--- src/rtl/port_addr_decoder.sv ---
// -----------------------------------------------------------------------------
// port_addr_decoder
//   Decodes processor port_id accesses into registered one-hot read/write
//   selects for NPORT peripherals. It also returns the selected peripheral's
//   16-bit read word and keeps a sticky error flag for unmapped or conflicting
//   accesses.
//
// Parameters
//   AW     port_id width (4..16)
//   NPORT  number of decoded ports, a power of 2 (2..2^AW)
//   BASE   base address; only bits [AW-1:log2(NPORT)] take part in the match
//
// Ports
//   clk           in   system clock, rising edge
//   reset         in   asynchronous, active-high reset
//   port_id       in   [AW-1:0]       access address
//   read_strobe   in   single-cycle read request
//   write_strobe  in   single-cycle write request
//   rd_bus        in   [NPORT*16-1:0] peripheral read data, port k at [16k+15:16k]
//   err_clr       in   clears the sticky error and the hit counter
//   read          out  [NPORT-1:0]    registered one-hot read select
//   write         out  [NPORT-1:0]    registered one-hot write select
//   in_port       out  [15:0]         registered read data
//   err           out  sticky access-error flag
//   err_code      out  [1:0]          last error cause: 01 unmapped, 10 conflict
//   hit_cnt       out  [15:0]         saturating count of successful decodes
//                                     (present only with DECODE_CNT_EN)
//
// Configuration macro
//   DECODE_CNT_EN  adds the hit_cnt output and its counter.
// -----------------------------------------------------------------------------
module port_addr_decoder #(
  parameter int              AW    = 16,
  parameter int              NPORT = 16,
  parameter logic [AW-1:0]   BASE  = '0
) (
  input  logic                 clk,
  input  logic                 reset,
  input  logic [AW-1:0]        port_id,
  input  logic                 read_strobe,
  input  logic                 write_strobe,
  input  logic [NPORT*16-1:0]  rd_bus,
  input  logic                 err_clr,
  output logic [NPORT-1:0]     read,
  output logic [NPORT-1:0]     write,
  output logic [15:0]          in_port,
  output logic                 err,
  output logic [1:0]           err_code
`ifdef DECODE_CNT_EN
  ,
  output logic [15:0]          hit_cnt
`endif
);

  localparam int SEL_W = $clog2(NPORT);

  // Low address bits that select the port inside the window; everything
  // above them must match BASE. Built as a mask so the SEL_W == AW case
  // (whole address space is one window) needs no special slice.
  localparam logic [AW-1:0] LO_MASK = AW'((1 << SEL_W) - 1);

  typedef enum logic [1:0] {
    ERR_NONE     = 2'b00,
    ERR_UNMAPPED = 2'b01,
    ERR_CONFLICT = 2'b10
  } err_code_t;

  logic              hit;
  logic [SEL_W-1:0]  idx;
  logic              conflict;
  logic              miss;
  logic              rd_ok;
  logic              wr_ok;
  logic [NPORT-1:0]  sel_onehot;
  logic [15:0]       rd_word;

  // NOTE: every signal gets a default at the top of always_comb so no path
  // leaves it unassigned, which would otherwise infer a latch.
  always_comb begin
    sel_onehot = '0;
    hit        = ((port_id ^ BASE) & ~LO_MASK) == '0;
    idx        = port_id[SEL_W-1:0];
    conflict   = read_strobe & write_strobe;
    // Exactly one strobe is required before the address matters at all.
    miss       = (read_strobe ^ write_strobe) & ~hit;
    rd_ok      = hit & read_strobe & ~write_strobe;
    wr_ok      = hit & write_strobe & ~read_strobe;
    sel_onehot[idx] = 1'b1;
    rd_word    = rd_bus[{idx, 4'b0000} +: 16];
  end

  // NOTE: state registers use non-blocking assignments so every register
  // samples pre-edge values regardless of statement order.
  always_ff @(posedge clk or posedge reset) begin
    if (reset) begin
      read     <= '0;
      write    <= '0;
      in_port  <= '0;
      err      <= 1'b0;
      err_code <= ERR_NONE;
    end else begin
      // Selects are single-cycle pulses: anything but a clean hit clears them.
      read  <= rd_ok ? sel_onehot : '0;
      write <= wr_ok ? sel_onehot : '0;

      if (rd_ok) begin
        in_port <= rd_word;
      end

      // A new error takes priority over err_clr in the same cycle.
      if (conflict) begin
        err      <= 1'b1;
        err_code <= ERR_CONFLICT;
      end else if (miss) begin
        err      <= 1'b1;
        err_code <= ERR_UNMAPPED;
      end else if (err_clr) begin
        err      <= 1'b0;
        err_code <= ERR_NONE;
      end
    end
  end

`ifdef DECODE_CNT_EN
  // Counts successful decodes. A clear in the same cycle as a hit restarts
  // the count at 1, so that hit is not lost.
  always_ff @(posedge clk or posedge reset) begin
    if (reset) begin
      hit_cnt <= '0;
    end else if (err_clr) begin
      hit_cnt <= (rd_ok | wr_ok) ? 16'd1 : 16'd0;
    end else if ((rd_ok | wr_ok) && (hit_cnt != 16'hFFFF)) begin
      hit_cnt <= hit_cnt + 16'd1;
    end
  end
`endif

endmodule

--- config.mk ---
export PLATFORM = asap7
export DESIGN_NAME = port_addr_decoder
export DESIGN_NICKNAME = d
export VERILOG_FILES = /design/src/rtl/port_addr_decoder.sv
export SDC_FILE = /design/constraint.sdc
export NUM_CORES = 1
export LEC_CHECK = 0
export ABC_AREA = 1
export BUFFER_PORTS_ARGS = -buffer_cell BUFx2_ASAP7_75t_R
export CORE_AREA = 1.5 1.5 18.8 19
export CORNER = TC
export CTS_CLUSTER_SIZE = 14
export DETAILED_ROUTE_END_ITERATION = 8
export DIE_AREA = 0 0 20.3 20.5
export PLACE_DENSITY = 0.58
export SLEW_MARGIN = 40
export SYNTH_ARGS = -nofsm -noshare
export SYNTH_HDL_FRONTEND = slang
export SYNTH_SLANG_ARGS = --single-unit
--- constraint.sdc ---
# times in ps, capacitances in fF
create_clock -name clk -period 200 [get_ports clk]
set_input_delay 40 -clock clk [delete_from_list [all_inputs] [get_ports clk]]
set_output_delay 40 -clock clk [all_outputs]
set_load 1 [all_outputs]
==> impl_results.md, run 1 <==
* Largest area contributor in the netlist: DFFASRHQNx1
* Post-route ant nets at 0
* Inst Count DP at 1290
* LEAKAGE at 102 nW
* Compound-Gate Fraction of Synth Area at 0.311
* HP Class: input pin to asynchronous set/reset pin
* Initial Util at 0.295
* Xor/xnor share of the synthesized area at 0
* Cell Pwr Density at 5970 nW/um^2
* Full die area at 416 sq um
* Placer Congestion at 0.563
* Avg Vias per Cell at 5.96
* Synth top cells by count: 138 x INVx1, 127 x NOR2x1, 114 x AND2x2
* Crit path launch: in_port[15]
* Area grow syn2layout at 40.2%
* Final Max Tran Viols at 0
* Startpoint Class: flip-flop
* Place WS at -40.9 ps
* Final setup fails at 6
* Maximum Capacitance Violations at 0
* Fin crit share at 1.01
* Sequential area share after synthesis at 0.219
* Netlist cell types at 25
* Total power at 0.000737 W
* Rows at 64
* Synth area leaders: DFFASRHQNx1 22%, OAI21x1 13%, AOI21x1 13%
* Final WL at 3040 microns
* CTS Buffer Depth at 2
* I/O Buffers at 327
* Clock skew at 0 ps
* Crit path max fanout at 2
* Count leader, synth: INVx1
* Worst VDD drop at 0.00261 V
* Synth async-reset ratio at 1.00
* Yosys top cell area share at 0.219
* Crit Path Category: flip-flop to primary output
* TritonCTS clock tree: built
* DP HPWL at 2670 microns
* Simple-gate share of the synthesized area at 0.328
* Post-synth top flop: DFFASRHQNx1
* Number of global-route vias before repair at 7836
* Share of post-route cells with drive strength above 1 at 0.485
* H-tree levels at 2
* Failing checks: setup timing
* Synth Cell Area at 88.1 sq um
* Clock Latency Late Sink at 61 ps
* Synthesis Warnings at 1
* Die Y at 20.5 microns
* Status: finished with violations
* Clk root buf: BUFx4
* Remaining Overflow, GRT at 0
* Via count at 7871
* Crit path required time at 160 ps
* Die W at 20.3 microns
* First-pass GRT wire length at 4390 microns
* Crit end category: primary output
* Antenna cells at 0
* Largest family of logic cells by synthesized area: simple AND/OR/NAND/NOR gates
* Detailed Routing Iterations Pass 1 at 4
* Fmax at 4930 MHz
* Setup slack after layout at -2.84 ps
* Total CTS buffers at 5
* Post-synthesis register bit count at 51
* Core area at 299 sq um
* Final #Nets at 1468
* DR iter-0 viols at 105
* Sinks on Clock Net at 51
* Unrepaired setup endpoints after global routing: true
* GRT Util Overall at 0.0870
* DR DRC count at 0
* Slew @ Worst Pin at 86.0 ps
* Clk slew on worst S/H paths at 32 ps
* Syn Inst Count at 776
* WP data arrival at 163 ps
* Avg Cell Area, Syn at 0.114 sq um
* Largest net degree at the start of global routing at 62
* Final Hold Viols at 0
* Worst rel slew slack at 0.731
* Post-synthesis adder-cell area fraction at 0
* R2r startpoint: in_port[15]
* IO Pins at 328
* Final min period at 203 ps
* Post-route insts no fill at 1320
* DR WL/cell at 2.31 microns
## registers in the layout, indices dropped and copies added (netlist names)
register  flops
in_port      16
err_code      2
err           1
write        16
read         16
## cell type report
| cell class | instances | area (sq um) |
|---|---|---|
| tie | 51 | 2.23 |
| tap | 128 | 3.73 |
| inverter | 140 | 6.42 |
| fill | 1666 | 175 |
| clock inverter | 3 | 0.292 |
| timing repair buffer | 414 | 34.4 |
| sequential | 51 | 19.3 |
| multi-input combinational | 528 | 56.6 |
| clock buffer | 5 | 0.510 |
## metrics by stage
step | util | TNS (ps) | instance area (sq um) | hold slack [ps]
global route | 0.414 | -156 | 124 | 2.49
CTS | 0.410 | -43.1 | 122 | 2.35
global placement | 0.401 | -658 | 120 | 57.1
detailed placement | 0.401 | -706 | 120 | 57.9
finish | 0.414 | -7.52 | 124 | 2.46
floorplan | - | -69.5 | 90.8 | 52.6
## power by group
| part | switching, W | internal, W | leakage, nW |
|---|---|---|---|
| Combinational | 0.000210 | 0.000193 | 94.0 |
| Clock | 0.000110 | 0.0000548 | 0.955 |
| Sequential | 0.000000934 | 0.000168 | 7.26 |
| Total | 0.000321 | 0.000416 | 102 |
## critical path, cell delays in order (launching register included)
cell and delay [ps]:
DFFASRHQNx1 65, INVx2 16, BUFx3 20
## cell usage in the layout, fill, tap and decap left out, drive strengths merged
cell,count
NAND3,1
DFFASRHQN,51
AND2,116
BUF,419
AND3,1
OR2,1
OR3,16
AO21,1
INV,143
NOR2,142
NAND2,8
NOR3,16
TIEHI,51
AOI22,32
AOI21,96
OAI21,98
## repair_timing
item	in CTS	in global routing
hold buffers	1	0
endpoints found under the hold margin	1	0
cloned	0	1
gates resized for setup	32	15
pin swaps	0	2
endpoints found under the setup margin	21	36
setup buffers	15	5
## cell families after synthesis
kind of cell	after synthesis
other	1
buffers and inverters	196
and+or+nand+nor	301
AOI/OAI and AO/OA	227
DFF	51
## path summary, 6_finish.rpt
check	slack, ps	end	cells after the start
setup / recovery	-3	in_port[15]	2
hold / removal	2	err_code[0]	3
setup reg to reg	46	in_port[15]	5
hold reg to reg	67	in_port[13]	3
max in group asynchronous	168	write[12]	3
min in group clk	14	in_port[6]	5
## metal layers
| metal | GRT usage | wire length [microns] | part of all wire | vias up |
|---|---|---|---|---|
| M7 | 0 | 0 | 0 | - |
| M6 | 0 | 0 | 0 | 0 |
| M4 | 0.0535 | 376 | 0.12 | 188 |
| M2 | 0.174 | 1090 | 0.36 | 4008 |
| M1 | - | - | - | 3201 |
| M5 | 0.0456 | 289 | 0.095 | 0 |
| M3 | 0.158 | 1290 | 0.42 | 474 |
Note: power is estimated with default switching activity, not from simulation.
==> inputs of run 2 (changes only) <==
Settings changed: SETUP_SLACK_MARGIN set to 10.0.
Clock period 200 ps to 160 ps, I/O delays scaled along.
==> run 2 against run 1 <==
The run still ends with setup timing unresolved. Global-route usage increased by 0.12 points. Via count increased by 0.83%. Die area unchanged. Register-to-register slack got worse by 38 ps. First-iteration DRC count increased by 15%. Wire length increased by 1.5%. Count of clock-buffer cells in the layout unchanged. Flip-flop and latch count unchanged. Worst hold slack improved by 7.5 ps. Design area increased by 2.8%. Highest routed layer unchanged.
==> impl_results.md, run 2 (same netlist as run 1, synthesis figures left out) <==
* Failing checks: setup timing
* Most frequent cells in the layout: 276 x BUFx2, 127 x INVx1, 121 x NOR2x1
* Worst rel slew slack at 0.724 (-0.00675)
* Post-route insts no fill at 1332 (+0.91%)
* GRT busiest layer: M2
* Unrepaired setup endpoints after global routing: true
* Status: finished with violations
* Post-route ant nets at 0 (unchanged)
* Startpoint Class: flip-flop
* Remaining Overflow, GRT at 0 (unchanged)
* Maximum Capacitance Violations at 0 (unchanged)
* Setup slack after layout at -33.1 ps (-30.3 ps)
* Via count at 7936 (+0.83%)
* M2 global-route usage at 0.183 (+0.00914)
* Crit path required time at 128 ps (-32 ps)
* Worst VDD drop at 0.00377 V (+44%)
* Full die area at 416 sq um (unchanged)
* Crit end category: primary output
* Final min period at 193 ps
* Detailed Routing Iterations Pass 1 at 3 (-1)
* Fmax at 5180 MHz
* Final WL at 3090 microns (+1.5%)
* Final setup fails at 51 (+45)
* Fill cells at 1632 (-2.0%)
* H-tree levels at 2 (unchanged)
* Final #Nets at 1480 (+0.82%)
* TritonCTS clock tree: built
* DR DRC count at 0 (unchanged)
* IO Pins at 328 (unchanged)
* Crit path max fanout at 2 (unchanged)
* DP HPWL at 2700 microns (+1.1%)
* CP Cell Sequence: INVx2, BUFx3
* Initial Util at 0.295 (unchanged)
* DR iter-0 viols at 121 (+15%)
* Clock skew at 0 ps (unchanged)
* Fin crit share at 1.21
* I/O Buffers at 327 (unchanged)
* Final Hold Viols at 0 (unchanged)
* Cell Pwr Density at 7400 nW/um^2 (+24%)
* Die Y at 20.5 microns (unchanged)
* WP data arrival at 161 ps (-2 ps)
* Clock Latency Late Sink at 60 ps (about the same)
* Rows at 64 (unchanged)
* Slew @ Worst Pin at 88.2 ps (+2.16 ps)
* First-pass GRT wire length at 4460 microns (+1.5%)
* Core area at 299 sq um (unchanged)
* Number of global-route vias before repair at 7839 (+0.038%)
* Share of post-route cells with drive strength above 1 at 0.490 (+0.00513)
* CP peak stage delay at 64 ps (about the same)
* Total CTS buffers at 5 (unchanged)
* LEAKAGE at 108 nW (+5.9%)
* DR WL/cell at 2.32 microns (+0.60%)
* Inst Count DP at 1294 (+0.31%)
* Regs by FF count: in_port: 16 flops, read: 16 flops, write: 16 flops
* CTS Buffer Depth at 2 (unchanged)
* Commonest non-fill, non-tap cell in the layout: BUFx2
* Sinks on Clock Net at 51 (unchanged)
* Placer Congestion at 0.565 (+0.37%)
* Clk slew on worst S/H paths at 31 ps (about the same)
* M4 usage at 0.0521 (-0.00140)
* Post-Route Setup TNS at -1273 ps (-1265 ps)
* Crit Path Category: flip-flop to primary output
* Clk root buf: BUFx4
* Final Max Tran Viols at 0 (unchanged)
* Area grow syn2layout at 44.1%
* Avg Vias per Cell at 5.96 (about the same)
* Critical path's slowest cell: DFFASRHQNx1
* Antenna cells at 0 (unchanged)
* Largest net degree at the start of global routing at 55 (-11%)
* HP Class: input pin to flip-flop
* Die W at 20.3 microns (unchanged)
* Routing usage on M3 at 0.161 (+0.00327)
* GRT Util Overall at 0.0881 (+0.00115)
[run 2: changes by cell type in the layout (fill, tap and decap cells not counted), sizes merged]
cell / delta
CKINVDC: +1
BUF: +12
INV: -1
[run 2: cell type report]
type | count | area [sq um] | area share
Timing Repair Buffer | 426 | 37.4 | 0.295
Tie cell | 51 | 2.23 | 0.0176
Sequential cell | 51 | 19.3 | 0.152
Clock inverter | 3 | 0.481 | 0.00379
Clock buffer | 5 | 0.510 | 0.00402
Multi-Input combinational cell | 528 | 56.8 | 0.447
Inverter | 140 | 6.43 | 0.0506
Tap cell | 128 | 3.73 | 0.0294
[run 2: repair_timing]
item,CTS,global route
pin swaps,2,6
endpoints found under the setup margin,67,60
setup buffers,16,12
resized for setup,69,19
hold endpoints to repair,54,0
hold buffers,2,0
gates cloned,0,3
[run 2: metal layers]
metal	wire length, microns	vias to the layer above
M6	0	0
M4	392	180
M7	0	-
M1	-	3225
M5	247	0
M2	1140	4008
M3	1310	523
[run 2: final timing paths]
check	startpoint	endpoint	slack, ps	depth (start not counted)
setup / recovery	in_port[8]	in_port[8]	-33	2
setup reg to reg	in_port[1]	in_port[1]	8	5
hold reg to reg	err_code[1]	err_code[1]	69	2
max in group asynchronous	reset	in_port[9]	115	4
min in group asynchronous	reset	read[15]	12	4
hold / removal	rd_bus[218]	in_port[10]	10	5
[run 2: per-stage QoR]
step	instance area, sq um	total power [W]	setup WS, ps	hold WS [ps]	utilization
final	127	0.000939	-33.1	9.96	0.425
after global routing	127	0.000982	-42.5	6.78	0.425
after CTS	125	0.000935	-38.0	7.26	0.417
after detailed placement	121	0.000726	-77.6	57.8	0.404
after global placement	121	0.000724	-75.3	57.6	0.404
after floorplan	91.5	0.000547	-37.4	44.6	-
[run 2: worst max-delay path: cells and delay by family, from the launching register on]
family	cells	cell delay, ps
flip-flops	1	64
buffers and inverters	2	35
[run 2: power by group]
| part | total (W) | internal, W | switching [W] | leakage, nW |
|---|---|---|---|---|
| sequential | 0.000211 | 0.000210 | 0.00000105 | 7.26 |
| clock | 0.000202 | 0.0000676 | 0.000134 | 0.918 |
| combinational | 0.000527 | 0.000257 | 0.000270 | 100 |
